**src/rtl/lsu_bus.sv**
```systemverilog
// lsu_bus: load/store unit between the execute stage and a req/gnt/rvalid data port.
// Ports: clk_i/rst_i (sync, active-high); core side req_*_i / req_ready_o / rsp_*_o;
//        memory side d_req_o, d_gnt_i, d_we_o, d_addr_o, d_be_o, d_wdata_o, d_rvalid_i, d_rdata_i.
// Latency: zero-wait store 2, zero-wait load 3, error without bus access 1 cycle after accept.
// Backpressure: one transaction outstanding; req_ready_o is high only in IDLE.
// Build option: define LSU_MISALIGN_TRAP_EN to trap misaligned accesses instead of
// issuing them with the offset rounded down to the access size.
module lsu_bus #(
  parameter int DATA_W      = 32,
  parameter int ADDR_W      = 32,
  parameter int TIMEOUT_CYC = 16
) (
  input  logic              clk_i,
  input  logic              rst_i,
  input  logic              req_valid_i,
  output logic              req_ready_o,
  input  logic              req_we_i,
  input  logic [2:0]        req_funct3_i,
  input  logic [ADDR_W-1:0] req_addr_i,
  input  logic [DATA_W-1:0] req_wdata_i,
  output logic              rsp_valid_o,
  output logic [DATA_W-1:0] rsp_rdata_o,
  output logic              rsp_err_o,
  output logic              d_req_o,
  input  logic              d_gnt_i,
  output logic              d_we_o,
  output logic [ADDR_W-1:0] d_addr_o,
  output logic [DATA_W/8-1:0] d_be_o,
  output logic [DATA_W-1:0] d_wdata_o,
  input  logic              d_rvalid_i,
  input  logic [DATA_W-1:0] d_rdata_i
);

  localparam int NB    = DATA_W / 8;
  localparam int OB    = $clog2(NB);
  localparam int CNT_W = (TIMEOUT_CYC > 0) ? $clog2(TIMEOUT_CYC + 1) : 1;

  typedef enum logic [1:0] {IDLE, REQ, WAIT, RESP} state_e;

  state_e              state_q, state_d;
  logic                we_q, we_d;
  logic [1:0]          size_q, size_d;
  logic                uns_q, uns_d;
  logic [OB-1:0]       off_q, off_d;
  logic [ADDR_W-1:0]   addr_q, addr_d;
  logic [NB-1:0]       be_q, be_d;
  logic [DATA_W-1:0]   wdata_q, wdata_d;
  logic [DATA_W-1:0]   rdata_q, rdata_d;
  logic                err_q, err_d;
  logic [CNT_W-1:0]    cnt_q, cnt_d;

  // Request decode: size-dependent alignment mask, byte-enable base mask, replicated data.
  logic [1:0]          in_size;
  logic [OB-1:0]       in_off, in_off_f, align_mask;
  logic [NB-1:0]       be_mask;
  logic [DATA_W-1:0]   rep_wdata;
  logic                illegal;
`ifdef LSU_MISALIGN_TRAP_EN
  logic                misalign;
`endif

  always_comb begin
    in_size = req_funct3_i[1:0];
    in_off  = req_addr_i[OB-1:0];
    case (in_size)
      2'd0: begin
        align_mask = OB'(0);
        be_mask    = NB'(1);
        rep_wdata  = {NB{req_wdata_i[7:0]}};
      end
      2'd1: begin
        align_mask = OB'(1);
        be_mask    = NB'(3);
        rep_wdata  = {(NB/2){req_wdata_i[15:0]}};
      end
      2'd2: begin
        align_mask = OB'(3);
        be_mask    = NB'(15);
        rep_wdata  = {(DATA_W/32){req_wdata_i[31:0]}};
      end
      default: begin
        align_mask = OB'(7);
        be_mask    = NB'(255);
        rep_wdata  = req_wdata_i;
      end
    endcase
    illegal  = (DATA_W == 32) && (in_size == 2'd3);
    // Rounding the offset down is a no-op for aligned accesses.
    in_off_f = in_off & ~align_mask;
  end

`ifdef LSU_MISALIGN_TRAP_EN
  assign misalign = (in_off & align_mask) != '0;
`endif

  // Load extraction from the registered (possibly rounded) offset.
  logic [DATA_W-1:0] shifted, ext;
  always_comb begin
    shifted = d_rdata_i >> {off_q, 3'b000};
    ext     = shifted;
    case (size_q)
      2'd0: if (uns_q) ext = DATA_W'(shifted[7:0]);
            else       ext = DATA_W'($signed(shifted[7:0]));
      2'd1: if (uns_q) ext = DATA_W'(shifted[15:0]);
            else       ext = DATA_W'($signed(shifted[15:0]));
      2'd2: if (uns_q) ext = DATA_W'(shifted[31:0]);
            else       ext = DATA_W'($signed(shifted[31:0]));
      default: ext = shifted;
    endcase
  end

  logic timeout;
  assign timeout = (TIMEOUT_CYC != 0) && (cnt_q == CNT_W'(TIMEOUT_CYC));

  always_comb begin
    state_d = state_q;
    we_d    = we_q;
    size_d  = size_q;
    uns_d   = uns_q;
    off_d   = off_q;
    addr_d  = addr_q;
    be_d    = be_q;
    wdata_d = wdata_q;
    rdata_d = rdata_q;
    err_d   = err_q;
    cnt_d   = cnt_q + CNT_W'(1);
    case (state_q)
      IDLE: begin
        cnt_d = '0;
        if (req_valid_i) begin
          we_d    = req_we_i;
          size_d  = in_size;
          uns_d   = req_funct3_i[2];
          off_d   = in_off_f;
          addr_d  = {req_addr_i[ADDR_W-1:OB], {OB{1'b0}}};
          be_d    = be_mask << in_off_f;
          wdata_d = rep_wdata;
          rdata_d = '0;
          err_d   = 1'b0;
          if (illegal) begin
            err_d   = 1'b1;
            state_d = RESP;
          end
`ifdef LSU_MISALIGN_TRAP_EN
          else if (misalign) begin
            err_d   = 1'b1;
            state_d = RESP;
          end
`endif
          else begin
            state_d = REQ;
          end
        end
      end
      REQ: begin
        // Timeout wins over a grant arriving in the same cycle: d_req_o is already low.
        if (timeout) begin
          err_d   = 1'b1;
          state_d = RESP;
        end else if (d_gnt_i) begin
          cnt_d   = '0;
          state_d = we_q ? RESP : WAIT;
        end
      end
      WAIT: begin
        if (timeout) begin
          err_d   = 1'b1;
          state_d = RESP;
        end else if (d_rvalid_i) begin
          rdata_d = ext;
          state_d = RESP;
        end
      end
      RESP:    state_d = IDLE;
      default: state_d = IDLE;
    endcase
  end

  always_ff @(posedge clk_i) begin
    if (rst_i) begin
      state_q <= IDLE;
      we_q    <= 1'b0;
      size_q  <= '0;
      uns_q   <= 1'b0;
      off_q   <= '0;
      addr_q  <= '0;
      be_q    <= '0;
      wdata_q <= '0;
      rdata_q <= '0;
      err_q   <= 1'b0;
      cnt_q   <= '0;
    end else begin
      state_q <= state_d;
      we_q    <= we_d;
      size_q  <= size_d;
      uns_q   <= uns_d;
      off_q   <= off_d;
      addr_q  <= addr_d;
      be_q    <= be_d;
      wdata_q <= wdata_d;
      rdata_q <= rdata_d;
      err_q   <= err_d;
      cnt_q   <= cnt_d;
    end
  end

  // Handshake outputs are masked by rst_i so they are low for the whole reset period.
  assign req_ready_o = (state_q == IDLE) && !rst_i;
  assign d_req_o     = (state_q == REQ) && !timeout && !rst_i;
  assign rsp_valid_o = (state_q == RESP) && !rst_i;
  assign rsp_err_o   = (state_q == RESP) && err_q && !rst_i;
  assign rsp_rdata_o = rdata_q;
  assign d_we_o      = we_q;
  assign d_addr_o    = addr_q;
  assign d_be_o      = be_q;
  assign d_wdata_o   = wdata_q;

endmodule
```
**config.mk**
```make
export PLATFORM = asap7
export DESIGN_NAME = lsu_bus
export DESIGN_NICKNAME = d
export VERILOG_FILES = /design/src/rtl/lsu_bus.sv
export SDC_FILE = /design/constraint.sdc
export NUM_CORES = 1
export LEC_CHECK = 0
export BUFFER_PORTS_ARGS = -buffer_cell BUFx4_ASAP7_75t_R
export CORE_MARGIN = 1
export CORE_UTILIZATION = 45
export CORNER = BC
export CTS_CLUSTER_SIZE = 16
export DETAILED_ROUTE_END_ITERATION = 8
export GPL_ROUTABILITY_DRIVEN = 0
export GPL_TIMING_DRIVEN = 0
export HOLD_SLACK_MARGIN = 3.0
export PLACE_DENSITY = 0.75
export SETUP_SLACK_MARGIN = 20.0
export SYNTH_ARGS = -nofsm -noshare
export SYNTH_HDL_FRONTEND = slang
export SYNTH_SLANG_ARGS = --single-unit
```
**constraint.sdc**
```tcl
# times in ps, capacitances in fF
create_clock -name clk_i -period 478 [get_ports clk_i]
set_input_delay 95.6 -clock clk_i [delete_from_list [all_inputs] [get_ports clk_i]]
set_output_delay 95.6 -clock clk_i [all_outputs]
set_load 1 [all_outputs]
```
**asap7_excerpts/config.mk**
```make
# Excerpt of asap7/config.mk
# A value set with ?= is a default, which the design's own settings replace.
export DONT_USE_CELLS          = *x1p*_ASAP7* *xp*_ASAP7*
export DONT_USE_CELLS          += SDF* ICG*
export MIN_ROUTING_LAYER       ?= M2
export MIN_CLK_ROUTING_LAYER   ?= M4
export MAX_ROUTING_LAYER       ?= M7
```
**asap7_excerpts/tech.lef**
```lef
# Excerpt of asap7/lef/asap7_tech_1x_201209.lef
LAYER M2
  TYPE ROUTING ;
  DIRECTION HORIZONTAL ;
  WIDTH 0.018 ;
  PITCH 0.045 0.036 ;
END M2
LAYER M3
  TYPE ROUTING ;
  DIRECTION VERTICAL ;
  PITCH 0.036 ;
  WIDTH 0.018 ;
END M3
LAYER M4
  TYPE ROUTING ;
  DIRECTION HORIZONTAL ;
  PITCH 0.048 ;
  WIDTH 0.024 ;
END M4
LAYER M5
  TYPE ROUTING ;
  DIRECTION VERTICAL ;
  PITCH 0.048 ;
  WIDTH 0.024 ;
END M5
LAYER M6
  TYPE ROUTING ;
  DIRECTION HORIZONTAL ;
  PITCH 0.064 ;
  WIDTH 0.032 ;
END M6
LAYER M7
  TYPE ROUTING ;
  DIRECTION VERTICAL ;
  PITCH 0.064 ;
  WIDTH 0.032 ;
  TYPE ROUTING ;
  DIRECTION VERTICAL ;
END M7
# Excerpt of asap7/lef/asap7sc7p5t_28_R_1x_220121a.lef
SITE asap7sc7p5t
  CLASS CORE ;
  SIZE 0.054 BY 0.270 ;
END asap7sc7p5t
```
**asap7_excerpts/setRC.tcl**
```tcl
# Excerpt of asap7/setRC.tcl
# Resistance in kohm and capacitance in fF, per um of wire. Final timing uses extracted values instead.
set_layer_rc -layer M2 -resistance 4.62311E-02 -capacitance 1.84542E-01
set_layer_rc -layer M3 -resistance 3.63251E-02 -capacitance 1.53955E-01
set_layer_rc -layer M4 -resistance 2.03083E-02 -capacitance 1.89434E-01
set_layer_rc -layer M5 -resistance 1.93005E-02 -capacitance 1.71593E-01
set_layer_rc -layer M6 -resistance 1.18619E-02 -capacitance 1.76146E-01
set_layer_rc -layer M7 -resistance 1.25311E-02 -capacitance 1.47030E-01
set_wire_rc -signal -resistance 3.23151E-02 -capacitance 1.73323E-01
set_wire_rc -clock -resistance 5.13971E-02 -capacitance 1.44549E-01
```
**asap7_excerpts/cells.lib**
```liberty
/* An excerpt, not the whole library; the values are those that the flow read. Cells: for some kinds
   of gate, the type with the most instances after synthesis (run 1). It also covers part of the
   worst setup path after synthesis (run 1). Delay tables are given for some arcs of that path, cut
   to the rows and columns near its slews and loads. All files have the units and conditions of the
   first. Other cells, attributes and tables are omitted. */
/* asap7/lib/NLDM/asap7sc7p5t_AO_RVT_FF_nldm_211120.lib.gz */
library (asap7sc7p5t_AO_RVT_FF_nldm_211120) {
  delay_model : table_lookup;
  capacitive_load_unit (1,ff);
  leakage_power_unit : "1pW";
  time_unit : "1ps";
  voltage_unit : "1V";
  nom_temperature : 0;
  nom_voltage : 0.77;
  operating_conditions (PVT_0P77V_0C) {
    process : 1;
    temperature : 0;
    voltage : 0.77;
  }
  cell (AO21x1_ASAP7_75t_R) {
    area : 0.08748;
    leakage_power () {
      value : 82.0151;
    }
    pin (Y) {
      direction : output;
      function : "(A1 * A2) + (B)";
    }
    pin (A1) {
      direction : input;
      capacitance : 0.620008;
      rise_capacitance : 0.620008;
      fall_capacitance : 0.611597;
    }
    pin (A2) {
      direction : input;
      capacitance : 0.634173;
      rise_capacitance : 0.634173;
      fall_capacitance : 0.634001;
    }
    pin (B) {
      direction : input;
      capacitance : 0.634463;
      rise_capacitance : 0.626818;
      fall_capacitance : 0.634463;
    }
  }
}
/* asap7/lib/NLDM/asap7sc7p5t_INVBUF_RVT_FF_nldm_220122.lib.gz */
library (asap7sc7p5t_INVBUF_RVT_FF_nldm_211120) {
  lu_table_template (delay_template_7x7_x1) {
    variable_1 : input_net_transition;
    variable_2 : total_output_net_capacitance;
  }
  cell (BUFx2_ASAP7_75t_R) {
    area : 0.0729;
    leakage_power () {
      value : 86.9786;
    }
    pin (Y) {
      direction : output;
      function : "A";
      timing () {
        related_pin : "A";
        timing_sense : positive_unate;
        timing_type : combinational;
        cell_rise (delay_template_7x7_x1) {
          index_1 ("5, 10, 20, 40, 80");
          index_2 ("2.88, 5.76, 11.52, 23.04");
          values ( \
            "15.1458, 19.2469, 27.0069, 42.2618", \
            "16.6819, 20.7855, 28.5441, 43.7948", \
            "19.4002, 23.4934, 31.2509, 46.5124", \
            "23.184, 27.2907, 35.1222, 50.3904", \
            "28.1015, 32.3042, 40.0777, 55.4388" \
          );
        }
        cell_fall (delay_template_7x7_x1) {
          index_1 ("5, 10");
          index_2 ("2.88, 5.76, 11.52");
          values ( \
            "15.6055, 19.421, 26.363", \
            "17.2451, 21.0313, 27.9712" \
          );
        }
      }
    }
    pin (A) {
      direction : input;
      capacitance : 0.577042;
      rise_capacitance : 0.577042;
      fall_capacitance : 0.576706;
    }
  }
  cell (INVx1_ASAP7_75t_R) {
    area : 0.04374;
    leakage_power () {
      value : 32.6162;
    }
    pin (Y) {
      direction : output;
      function : "!A";
      timing () {
        related_pin : "A";
        timing_sense : negative_unate;
        timing_type : combinational;
        cell_rise (delay_template_7x7_x1) {
          index_1 ("20, 40");
          index_2 ("1.44, 2.88, 5.76, 11.52");
          values ( \
            "11.5546, 16.0743, 23.6779, 38.7117", \
            "15.3862, 21.4407, 30.6086, 45.8807" \
          );
        }
      }
    }
    pin (A) {
      direction : input;
      capacitance : 0.683716;
      rise_capacitance : 0.683678;
      fall_capacitance : 0.683716;
    }
  }
}
/* asap7/lib/NLDM/asap7sc7p5t_OA_RVT_FF_nldm_211120.lib.gz */
library (asap7sc7p5t_OA_RVT_FF_nldm_211120) {
  cell (OA211x2_ASAP7_75t_R) {
    area : 0.11664;
    leakage_power () {
      value : 109.87;
    }
    pin (Y) {
      direction : output;
      function : "(A1 * B * C) + (A2 * B * C)";
    }
    pin (A1) {
      direction : input;
      capacitance : 0.541166;
      rise_capacitance : 0.536639;
      fall_capacitance : 0.541166;
    }
    pin (A2) {
      direction : input;
      capacitance : 0.570419;
      rise_capacitance : 0.570067;
      fall_capacitance : 0.570419;
    }
    pin (B) {
      direction : input;
      capacitance : 0.437017;
      rise_capacitance : 0.437017;
      fall_capacitance : 0.430291;
    }
    pin (C) {
      direction : input;
      capacitance : 0.447261;
      rise_capacitance : 0.447261;
      fall_capacitance : 0.439142;
    }
  }
}
/* asap7/lib/NLDM/asap7sc7p5t_SIMPLE_RVT_FF_nldm_211120.lib.gz */
library (asap7sc7p5t_SIMPLE_RVT_FF_nldm_250407) {
  lu_table_template (delay_template_7x7) {
    variable_1 : input_net_transition;
    variable_2 : total_output_net_capacitance;
  }
  cell (AND3x1_ASAP7_75t_R) {
    area : 0.08748;
    pin (Y) {
      direction : output;
      function : "(A * B * C)";
      timing () {
        related_pin : "C";
        timing_sense : positive_unate;
        timing_type : combinational;
        cell_rise (delay_template_7x7) {
          index_1 ("20, 40, 80");
          index_2 ("0.72, 1.44, 2.88");
          values ( \
            "19.0026, 21.6116, 26.0782", \
            "20.7297, 23.4116, 27.9541", \
            "23.4045, 26.1564, 30.7353" \
          );
        }
      }
    }
    pin (A) {
      direction : input;
      capacitance : 0.653322;
      rise_capacitance : 0.652422;
      fall_capacitance : 0.653322;
    }
    pin (B) {
      direction : input;
      capacitance : 0.612447;
      rise_capacitance : 0.612447;
      fall_capacitance : 0.601276;
    }
    pin (C) {
      direction : input;
      capacitance : 0.645417;
      rise_capacitance : 0.645417;
      fall_capacitance : 0.633478;
    }
  }
}
/* asap7/lib/NLDM/asap7sc7p5t_SEQ_RVT_FF_nldm_220123.lib */
library (asap7sc7p5t_SEQ_RVT_FF_nldm_220123) {
  cell (DFFHQNx1_ASAP7_75t_R) {
    area : 0.2916;
    leakage_power () {
      value : 150.698;
    }
    pin (QN) {
      direction : output;
      function : "IQN";
    }
    pin (CLK) {
      direction : input;
      capacitance : 0.52201;
      rise_capacitance : 0.517449;
      fall_capacitance : 0.52201;
    }
    pin (D) {
      direction : input;
      capacitance : 0.62135;
      rise_capacitance : 0.62135;
      fall_capacitance : 0.619256;
    }
    ff (IQN,IQNN) {
      clocked_on : "CLK";
      next_state : "!D";
    }
  }
}
```
; ---- Yosys cells after proc, flatten, opt, wreduce, memory -nomap -nowiden
; Cells that the tools add are included.
[word_totals]
ram_bits = 0
latchBits = 0
mem_bits_ro = 0
ff_bits = 112
input_bits = 105
output_inout_bits = 105
memories = 0
elab_cells = 72
[classes]
n_bitwise = 2
mux = 25
shifts = 2
multipliers = 0
addsub = 1
magnitude_cmp = 0
reduce_logical = 18
n_eq_ne = 13
div = 0
[op_table]
columns = operator, n
row1 = 32-bit one-hot mux with 2 select lines, 3
row2 = 32-bit 2-to-1 mux, 5
row3 = 32-bit by 5-bit right shift with 32-bit output, 1
row4 = 2-bit 2-to-1 mux, 6
row5 = 5-bit 2-to-1 mux, 2
row6 = 5-bit one-hot mux with 2 select lines, 1
row7 = 2-bit one-hot mux with 4 select lines, 1
row8 = 4-bit one-hot mux with 2 select lines, 1
row9 = 2-bit by 1-bit == test with 1-bit output (second input constant), 3
row10 = 2-bit == test (second input constant), 3
row11 = 1-bit logical AND, 6
row12 = 2-bit logical NOT, 3
row13 = 2-bit inequality test (second input constant), 3
row14 = 3-bit inequality test (second input constant), 2
row15 = 3-bit AND reduction, 2
row16 = 5-bit by 1-bit adder with 5-bit output (second input constant), 1
row17 = 5-bit == test (second input constant), 1
row18 = 1-bit 2-to-1 mux, 4
row19 = 2-bit one-hot mux with 2 select lines, 1
row20 = 4-bit AND reduction, 1
row21 = 2-bit nonzero test, 2
row22 = 4-bit by 2-bit << shifter with 4-bit output, 1
row23 = 2-bit bitwise AND, 1
row24 = 1-bit logical NOT, 2
row25 = 5 further kinds, 5

; ---- Depth between registers and ports, before layout
; Gate-level depths: netlist (run 1).
[depth]
word_depth = 6
depth_mapped = 8
mapped_depth_nobuf = 5

; ---- Worst setup path before layout (run 1)
; No wires, ideal clock.
[synth_path]
path_kind = input port to output port
start = in rst_i
end = out req_ready_o
arrival_ps = 200.0
path_slack_ps = 182.4
path_stages = 5
required_time_ps = 382.4
n_path_buf = 3
cell_sequence = BUFx2 -> INVx1 -> BUFx2 -> BUFx2 -> AND3x1
[synth_between]
elab_chain_len = 2
[synth_lines]
columns = item, line
row1 = start: declaration, 14  ; input logic rst_i,
row2 = 1-bit logical NOT, 208  ; assign req_ready_o = (state_q == IDLE) && !rst_i;
row3 = 1-bit logical AND, 208
row4 = end: declaration, 16  ; output logic req_ready_o,
; Every way passes these cells.

; ---- Worst setup path in the final report (run 1)
; Ends and elaborated chain as after synthesis.

; ---- Cells and area after synthesis (run 1), for the excerpt's cell types
[synth_cells_by_type]
columns = cell, n, total_area_um2
row1 = INVx1, 121, 5.293
row2 = DFFHQNx1, 112, 32.659
row3 = OA211x2, 89, 10.381
row4 = AO21x1, 64, 5.599
row5 = BUFx2, 43, 3.135
row6 = AND3x1, 9, 0.787
row7 = other types (25), 228, 23.795
row8 = all cells, 666, 81.648

; ---- Slew, load and delay along the worst setup path after synthesis (run 1)
; No wires, ideal clock.
[synth_launch]
path_kind = input port to output port
input_arrival_ps = 95.6
[synth_arcs]
columns = cell, pins, edges, input_slew_ps, output_load_fF, cell_delay_ps
row1 = BUFx2, A to Y, fall to fall, 0.0, 8.03, 20.5
row2 = INVx1, A to Y, fall to rise, 22.7, 2.89, 16.8
row3 = BUFx2, A to Y, rise to rise, 22.0, 5.41, 23.4
row4 = BUFx2, A to Y, rise to rise, 19.2, 5.96, 23.6
row5 = AND3x1, C to Y, rise to rise, 20.7, 1.00, 20.1
[synth_capture]
arrival_ps = 200.0
required_time_ps = 382.4
path_slack_ps = 182.4

==> run metrics, run 1 <==
Fmax=3000 MHz; Final WS setup=145 ps; DRT Pass-1 Iters=4; share of layout cells above drive strength 1=0.522; CTS root buf=BUFx4; HPWL Detailed=1.78 mm; Skew-Pair Late Insertion Delay=51 ps; multi-input logic area=39.2 µm²; pre-CTS WS=149 ps; Final #Nets=989; RSZ-0062 raised after global routing=false; # hold bufs at CTS=0; R2R Path Start=cnt_q[0]; maximum vdd ir drop=2.75 mV; vias in the first global route=6,539; routed vias=7,022; Net Sw Frac=0.299; fin. max-slew vios=0; GRT overflow=0; DR iter-0 viols=254; Final min period=333 ps; crit path from=rst_i; leading cell type in the layout, fill and taps excluded=BUFx4; Fin Setup TNS=0 ps; Tot GR Track Use=0.109; status=finished clean; dpl cell area=106 µm²; final setup violation count=0; WL per Instance=2.22 µm; Slew HR=0.843; most frequent cells in the layout=215 x BUFx4, 121 x INVx1, 112 x DFFHQNx1, 89 x OA211x2, 64 x AO21x1; sequential area share after synthesis=0.400; Netlist cell types=31; Die Ht=15.5 µm; max cap viols=0; first-pass GRT wire length=3.37 mm; sequential power share=0.441; Residual DRC=0; CTS sink cnt=112; Mapped Avg Cell Area=0.123 µm²; register area=32.7 µm²; r2r endpoint=rsp_rdata_o[30]; final hold vios=0; TritonCTS clock tree=done; die area=239 µm²; critical path fanouts, max=10; Gate power share=0.325; post-CTS sizing=0; PortBufs=206; DR vias/cell=7.11; post-CTS setup buffer count=0; Worst Path Required=382 ps; clk_skew=4.22 ps; Clock power frac=0.234; fillers=971; Clk pin slew, worst setup/hold paths=25 ps; Worst R2R Setup Slack=271 ps; Hold Crit Class=reg -> reg; n_diodes=0; IO Count=210; R2R depth=7; cell area after technology mapping=81.6 µm²; Max Buffers Root-to-Sink=2; critical path endpoint category=output pin; leak pwr=70.8 nW; largest net degree at the start of global routing=21; Slew @ Worst Pin=50.4 ps; cell area after layout=108 µm²; final worst path period share=0.697; WS Path Type=in -> out; antenna violation net count after detailed routing=0; hold_ws=41.1 ps; startpoint class of the critical path=primary input; Cell Int Power=0.651 mW; CTS H-tree depth=3; # rows=49; Sw Pwr=0.278 mW; routed wire length=2.19 mm; Synth Instances=666; yosys warns=1; CTS buffer count=9; Hold EP=d_wdata_o[18]; Arr. time, crit path=237 ps; Starting Density=0.461; PwrDens=8610 mW/mm²; Area Overhead vs Synth=32.2%; Tot Pwr=0.930 mW; Hold Crit Depth=1; die width=15.5 µm; Core Box Area=177 µm²; #FFs+latches synth=112; hold wc startpoint=d_wdata_o[18]
## layer usage
layer	vias up	global-route usage	wire (µm)
M6	0	0	0
M2	3575	0.230	740
M3	572	0.222	1040
M1	2697	-	-
M7	-	0	0
M5	0	0.0485	162
M4	178	0.0323	245
## cells in the mapped netlist
cell type / n / share of area
NOR2x1: 2 / 0.0021
BUFx2: 43 / 0.038
DFFHQNx1: 112 / 0.40
AO21x1: 64 / 0.069
XNOR2x2: 2 / 0.0039
AOI21x1: 11 / 0.016
OA21x2: 10 / 0.013
AO32x1: 24 / 0.034
TIELOx1: 1 / 0.00054
AO22x2: 1 / 0.0018
AND4x2: 3 / 0.0043
BUFx3: 5 / 0.0054
OR3x1: 5 / 0.0054
AND3x1: 9 / 0.0096
OR4x1: 3 / 0.0038
XOR2x2: 1 / 0.0020
AOI211x1: 9 / 0.019
BUFx4f: 2 / 0.0029
OA211x2: 89 / 0.13
AO211x2: 1 / 0.0029
BUFx6f: 3 / 0.0054
OAI22x1: 4 / 0.0071
AO22x1: 9 / 0.014
OR2x2: 39 / 0.042
AO221x1: 8 / 0.014
AO33x2: 1 / 0.0018
OAI21x1: 3 / 0.0043
AND2x2: 39 / 0.042
INVx2: 3 / 0.0021
INVx1: 121 / 0.065
NAND2x1: 39 / 0.042
## critical path, cell delays in order
cell and delay (ps):
BUFx2 22, INVx1 21, BUFx2 28, BUFx2 28, AND3x1 20, BUFx4 18
## state kept, by name, indices dropped and copies added (netlist names)
register,flops
d_wdata_o,32
rsp_rdata_o,32
d_addr_o,30
cnt_q,5
d_be_o,4
off_q,2
size_q,2
state_q,2
d_we_o,1
err_q,1
uns_q,1
## kinds of logic after synthesis
logic type,share of synthesized area
compound gates,0.324
xor+xnor,0.00589
buf+inv,0.119
flops,0.400
other cells,0.000536
simple gates,0.151
## power by group through the flow
| stage | Sequential (mW) | Clock [mW] | Combinational [mW] |
|---|---|---|---|
| floorplan | 0.422 | 0 | 0.194 |
| global placement | 0.424 | 0 | 0.298 |
| detailed placement | 0.424 | 0 | 0.301 |
| CTS | 0.410 | 0.220 | 0.302 |
| global route | 0.411 | 0.228 | 0.314 |
| finish | 0.410 | 0.218 | 0.302 |
## how the worst max path moves through the flow
stage / end / slack [ps] / depth (start not counted)
2_1_floorplan: req_ready_o / 182 / 5
4_1_cts: req_ready_o / 148 / 6
3_3_place_gp: req_ready_o / 149 / 6
6_report: req_ready_o / 145 / 6
3_5_place_dp: req_ready_o / 149 / 6
5_1_grt: req_ready_o / 142 / 6
## per-stage QoR
step,utilization,instances
finish,0.609,987
global route,0.609,987
detailed placement,0.596,971
CTS,0.609,987
floorplan,-,667
global placement,0.596,971
## layout make-up
type                    instances  area share
clock inverters                 5     0.00932
repair buffers                206       0.195
plain buffers                  53      0.0393
clock buffers                  11      0.0128
tie cells                       2    0.000810
multi-input cells             376       0.363
well taps                      98      0.0265
flip-flops and latches        112       0.302
inverters                     124      0.0506
(Power assumes the default switching activity.)
==> inputs of run 2 (changes only) <==
--- a/config.mk
+++ b/config.mk
@@ -14,7 +14,7 @@
 export GPL_ROUTABILITY_DRIVEN = 0
 export GPL_TIMING_DRIVEN = 0
 export HOLD_SLACK_MARGIN = 3.0
-export PLACE_DENSITY = 0.75
+export PLACE_DENSITY = 0.77
 export SETUP_SLACK_MARGIN = 20.0
 export SYNTH_ARGS = -nofsm -noshare
 export SYNTH_HDL_FRONTEND = slang
==> constraint.sdc (replaced) <==
# times in ps, capacitances in fF
create_clock -name clk_i -period 300 [get_ports clk_i]
set_input_delay 60 -clock clk_i [delete_from_list [all_inputs] [get_ports clk_i]]
set_output_delay 60 -clock clk_i [all_outputs]
set_load 1 [all_outputs]
==> run 2 against run 1 <==
Effect of this change:
- total power grew 61%
- core utilization grew 0.38 points
- largest cell class unchanged
- clock power up 67%
- non-clock buffer count stayed put
- worst setup slack worse by 110 ps
- critical path depth shrank 1
- final area grew 0.62%
- first-iteration DRC count shrank 42%
- via count up 0.83%
==> run metrics, run 2 (synthesized netlist as in run 1, its figures left out) <==
status=finished clean; max cap viols=0 (unchanged); Skew-Pair Late Insertion Delay=52 ps (about the same); CTS H-tree depth=3 (unchanged); Residual DRC=0 (unchanged); post-CTS sizing=0 (unchanged); Final #Nets=989 (unchanged); share of layout cells above drive strength 1=0.522 (unchanged); Final min period=263 ps; maximum vdd ir drop=5.15 mV (+87%); Tot Pwr=1.50 mW (+61%); clk_skew=4.88 ps (+0.655 ps); PwrDens=13,800 mW/mm² (+60%); first-pass GRT wire length=3.29 mm (-2.4%); pre-CTS WS=42.6 ps (-106 ps); WS Path Type=reg -> out; n_diodes=0 (unchanged); Max Buffers Root-to-Sink=2 (unchanged); Fmax=3810 MHz; final setup violation count=0 (unchanged); WL per Instance=2.20 µm (-1.0%); leak pwr=70.9 nW (+0.12%); Cell Int Power=1.04 mW (+60%); IO Count=210 (unchanged); DR iter-0 viols=148 (-42%); RSZ-0062 raised after global routing=false; fin. max-slew vios=0 (unchanged); Final WS setup=37.5 ps (-108 ps); CTS root buf=BUFx4; GRT overflow=0 (unchanged); antenna violation net count after detailed routing=0 (unchanged); Area Overhead vs Synth=33.1%; Sw Pwr=0.456 mW (+64%); Tot GR Track Use=0.108 (-0.00108); Starting Density=0.461 (unchanged); die area=239 µm² (unchanged); critical path fanouts, max=10 (unchanged); HPWL Detailed=1.72 mm (-3.4%); most frequent cells in the layout=215 x BUFx4, 121 x INVx1, 112 x DFFHQNx1, 89 x OA211x2, 64 x AO21x1; Gate power share=0.320 (-0.005); Hold Crit Class=in -> reg; Clock power frac=0.244 (+0.010); final hold vios=0 (unchanged); Die Ht=15.5 µm (unchanged); startpoint class of the critical path=flop; Core Box Area=177 µm² (unchanged); Clk pin slew, worst setup/hold paths=28 ps (+4 ps); Worst Path Required=240 ps (-142 ps); Net Sw Frac=0.304 (+0.00492); DR vias/cell=7.17 (+0.83%); Fin Setup TNS=0 ps (unchanged); leading cell type in the layout, fill and taps excluded=BUFx4; TritonCTS clock tree=done; sequential power share=0.436 (-0.005); post-CTS setup buffer count=0 (unchanged); routed vias=7,080 (+0.83%); die width=15.5 µm (unchanged); CTS sink cnt=112 (unchanged); Arr. time, crit path=203 ps (-35 ps); Slew @ Worst Pin=49.3 ps (-1.03 ps); # rows=49 (unchanged); # hold bufs at CTS=0 (unchanged); largest net degree at the start of global routing=22 (+4.8%); final worst path period share=0.875; CTS buffer count=9 (unchanged); DRT Pass-1 Iters=4 (unchanged); vias in the first global route=6,265 (-4.2%); routed wire length=2.17 mm (-1.0%); PortBufs=206 (unchanged); Slew HR=0.846 (+0.00323); critical path endpoint category=output pin
run 2: power groups by stage:
stage | registers [mW] | logic (mW) | clock network, mW
2_1_floorplan | 0.673 | 0.309 | 0
3_3_place_gp | 0.675 | 0.477 | 0
3_5_place_dp | 0.675 | 0.478 | 0
4_1_cts | 0.653 | 0.479 | 0.367
5_1_grt | 0.656 | 0.498 | 0.387
6_report | 0.653 | 0.479 | 0.365
run 2: worst paths after layout:
path              slack (ps)              to  cells past startpoint          start
setup / recovery          37       rsp_err_o                      5     state_q[1]
setup reg to reg          97  rsp_rdata_o[8]                      5       cnt_q[0]
hold / removal            21   d_wdata_o[19]                      2          rst_i
hold reg to reg           41   d_wdata_o[23]                      1  d_wdata_o[23]
run 2: through the flow:
stage,util,hold slack [ps],instances,instance area [µm²]
2_1_floorplan,-,39.0,667,81.7
3_3_place_gp,0.596,40.3,971,106
3_5_place_dp,0.596,40.1,971,106
4_1_cts,0.613,20.8,987,109
5_1_grt,0.613,19.4,987,109
6_report,0.613,21.0,987,109
run 2: cell type report:
cell class / instances / area (µm²)
Multi-Input combinational cell: 376 / 39.2
Sequential cell: 112 / 32.7
Clock inverter: 6 / 1.71
Tie cell: 2 / 0.0875
Inverter: 124 / 5.47
Clock buffer: 10 / 1.36
Fill cell: 945 / 68.5
Buffer: 53 / 4.24
Timing Repair Buffer: 206 / 21.0
Tap cell: 98 / 2.86
run 2: worst max-delay path, stage by stage (launching register included):
cell      delay [ps]
DFFHQNx1          52
BUFx2             31
OR3x1             26
OR2x2             17
INVx1              5
BUFx4             17
run 2: per-layer routing:
metal,up-vias,GRT usage,routed length (µm)
M1,2697,-,-
M2,3689,0.247,812
M3,516,0.198,950
M4,178,0.0284,217
M5,0,0.0601,188
M6,0,0,0
M7,-,0,0
==> inputs of run 3 (changes only) <==
==> constraint.sdc (replaced) <==
# times in ps, capacitances in fF
create_clock -name clk_i -period 220 [get_ports clk_i]
set_input_delay 44 -clock clk_i [delete_from_list [all_inputs] [get_ports clk_i]]
set_output_delay 44 -clock clk_i [all_outputs]
set_load 1 [all_outputs]
==> run 3 against run 2 <==
Effect of this change:
- clock power grew 36%
- flip-flop and latch count is the same
- highest routed layer is now M6
- sequential share of layout area shrank 0.92 points
- clock skew shrank 0.37 ps
==> run metrics, run 3 (synthesized netlist as in run 1, its figures left out) <==
Hold Crit Class=in -> reg; PortBufs=206 (unchanged); crit path from=state_q[1]; Gate power share=0.336 (+0.016); CTS buffer count=9 (unchanged); Max Buffers Root-to-Sink=2 (unchanged); largest net degree at the start of global routing=22 (unchanged); vias in the first global route=6,330 (+1.0%); GRT overflow=0 (unchanged); worst-path cell chain=BUFx6f > OR3x1 > OR2x2 > INVx2 > BUFx6f; WL M3=984 µm (+3.6%); IO Count=210 (unchanged); Tot GR Track Use=0.109 (+0.00109); Tot Pwr=2.09 mW (+40%); Arr. time, crit path=173 ps (-30 ps); Crit-path slowest cell=DFFHQNx2; # rows=49 (unchanged); R2R Path Start=state_q[1]; HPWL Detailed=1.72 mm (unchanged); fin. max-slew vios=0 (unchanged); most frequent cells in the layout=213 x BUFx4, 118 x INVx1, 110 x DFFHQNx1, 89 x OA211x2, 63 x AO21x1; CTS sink cnt=112 (unchanged); hold wc startpoint=rst_i; Clk pin slew, worst setup/hold paths=28 ps (about the same); TritonCTS clock tree=done; Net Sw Frac=0.303 (-0.00138); Slew HR=0.844 (-0.00228); CP max stage delay=48 ps (-4 ps); Die Ht=15.5 µm (unchanged); PwrDens=18,700 mW/mm² (+35%); leak pwr=76.0 nW (+7.2%); Slew @ Worst Pin=50.1 ps (+0.728 ps); M2 Wirelength=814 µm (+0.25%); total length of routed M4 wires=234 µm (+7.8%); die area=239 µm² (unchanged); share of layout cells above drive strength 1=0.544 (+0.0225); WS Path Type=reg -> out; clk_skew=4.50 ps (-0.375 ps); Cell Int Power=1.46 mW (+40%); Skew-Pair Late Insertion Delay=52 ps (about the same); routed vias=7,193 (+1.6%); status=finished clean; Final min period=217 ps; sequential power share=0.425 (-0.011); final hold vios=0 (unchanged); Final #Nets=1,011 (+2.2%); critical path fanouts, max=2 (-8); Worst Path Required=176 ps (-64 ps); die width=15.5 µm (unchanged); startpoint class of the critical path=flop; WL per Instance=2.20 µm (+0.30%); CTS H-tree depth=3 (unchanged); maximum vdd ir drop=7.52 mV (+46%); Area Overhead vs Synth=37.4%; leading cell type in the layout, fill and taps excluded=BUFx4; Starting Density=0.461 (unchanged); Core Box Area=177 µm² (unchanged); CTS root buf=BUFx4; Worst path most repeated cell=BUFx6f; Fin Setup TNS=0 ps (unchanged); first-pass GRT wire length=3.33 mm (+1.1%); final worst path period share=0.984; Clock power frac=0.238 (-0.006); Residual DRC=0 (unchanged); final setup violation count=0 (unchanged); DR iter-0 viols=164 (+11%); routed wire length=2.22 mm (+2.5%); DR vias/cell=7.13 (-0.62%); antenna violation net count after detailed routing=0 (unchanged); max cap viols=0 (unchanged); Fmax=4620 MHz; hold_ws=5.92 ps (-15.1 ps); DRT Pass-1 Iters=4 (unchanged); n_diodes=0 (unchanged); RSZ-0062 raised after global routing=true; critical path endpoint category=output pin; Sw Pwr=0.634 mW (+39%)
[run 3: changes by cell type in the layout (fill, tap and decap cells not counted), moves of 3 or more]
cell | before | now
BUFx12f | 0 | 3
BUFx2 | 43 | 36
BUFx3 | 5 | 21
BUFx6f | 3 | 14
INVx1 | 121 | 118
[run 3: per-stage QoR]
step                setup slack, ps  std cells  cell area (µm²)   util
floorplan                      27.6        667             81.7      -
global placement              -4.81        971              106  0.596
detailed placement            -5.38        971              106  0.596
CTS                            3.02        998              110  0.621
global route                  -2.92       1009              112  0.633
finish                         3.44       1009              112  0.633
[run 3: layer usage]
| layer | up-vias | GRT usage | share of wire |
|---|---|---|---|
| M4 | 180 | 0.0282 | 0.11 |
| M2 | 3713 | 0.250 | 0.37 |
| M3 | 557 | 0.200 | 0.44 |
| M6 | 0 | 0 | 0.00045 |
| M5 | 2 | 0.0601 | 0.084 |
| M1 | 2741 | - | - |
| M7 | - | 0 | 0 |
[run 3: worst paths after layout]
path | end | slack (ps) | cells after the start
max | rsp_err_o | 3 | 5
min | d_wdata_o[19] | 6 | 2
max reg2reg | rsp_rdata_o[31] | 14 | 9
min reg2reg | d_wdata_o[23] | 41 | 1
[run 3: power by group through the flow]
| stage | Sequential (mW) | Clock [mW] | Combinational, mW |
|---|---|---|---|
| final | 0.890 | 0.498 | 0.704 |
| after CTS | 0.890 | 0.500 | 0.669 |
| after detailed placement | 0.921 | 0 | 0.651 |
| after floorplan | 0.918 | 0 | 0.422 |
| after global routing | 0.893 | 0.528 | 0.731 |
| after global placement | 0.920 | 0 | 0.651 |
[run 3: timing repair]
item | 4_1_cts | 5_1_grt
pin swaps | 3 | 22
resized for setup | 16 | 31
setup buffers | 11 | 8
cloned | 0 | 3
hold buffers | 0 | 0
setup endpoints to repair | 13 | 36
[run 3: worst max-delay path: cells and delay by family, from the launching register on]
| family | cells | cell delay, ps |
|---|---|---|
| DFF | 1 | 48 |
| buffers and inverters | 3 | 32 |
| and+or+nand+nor | 2 | 39 |
[run 3: area by class of cell]
type | instances | area (µm²)
Buffer | 53 | 5.13
Timing Repair Buffer | 228 | 23.3
Clock buffer | 10 | 1.36
Clock inverter | 6 | 1.71
Sequential cell | 112 | 32.7
Inverter | 124 | 5.54
Fill cell | 933 | 65.0
Multi-Input combinational cell | 376 | 39.5
Tap cell | 98 | 2.86
Tie cell | 2 | 0.0875
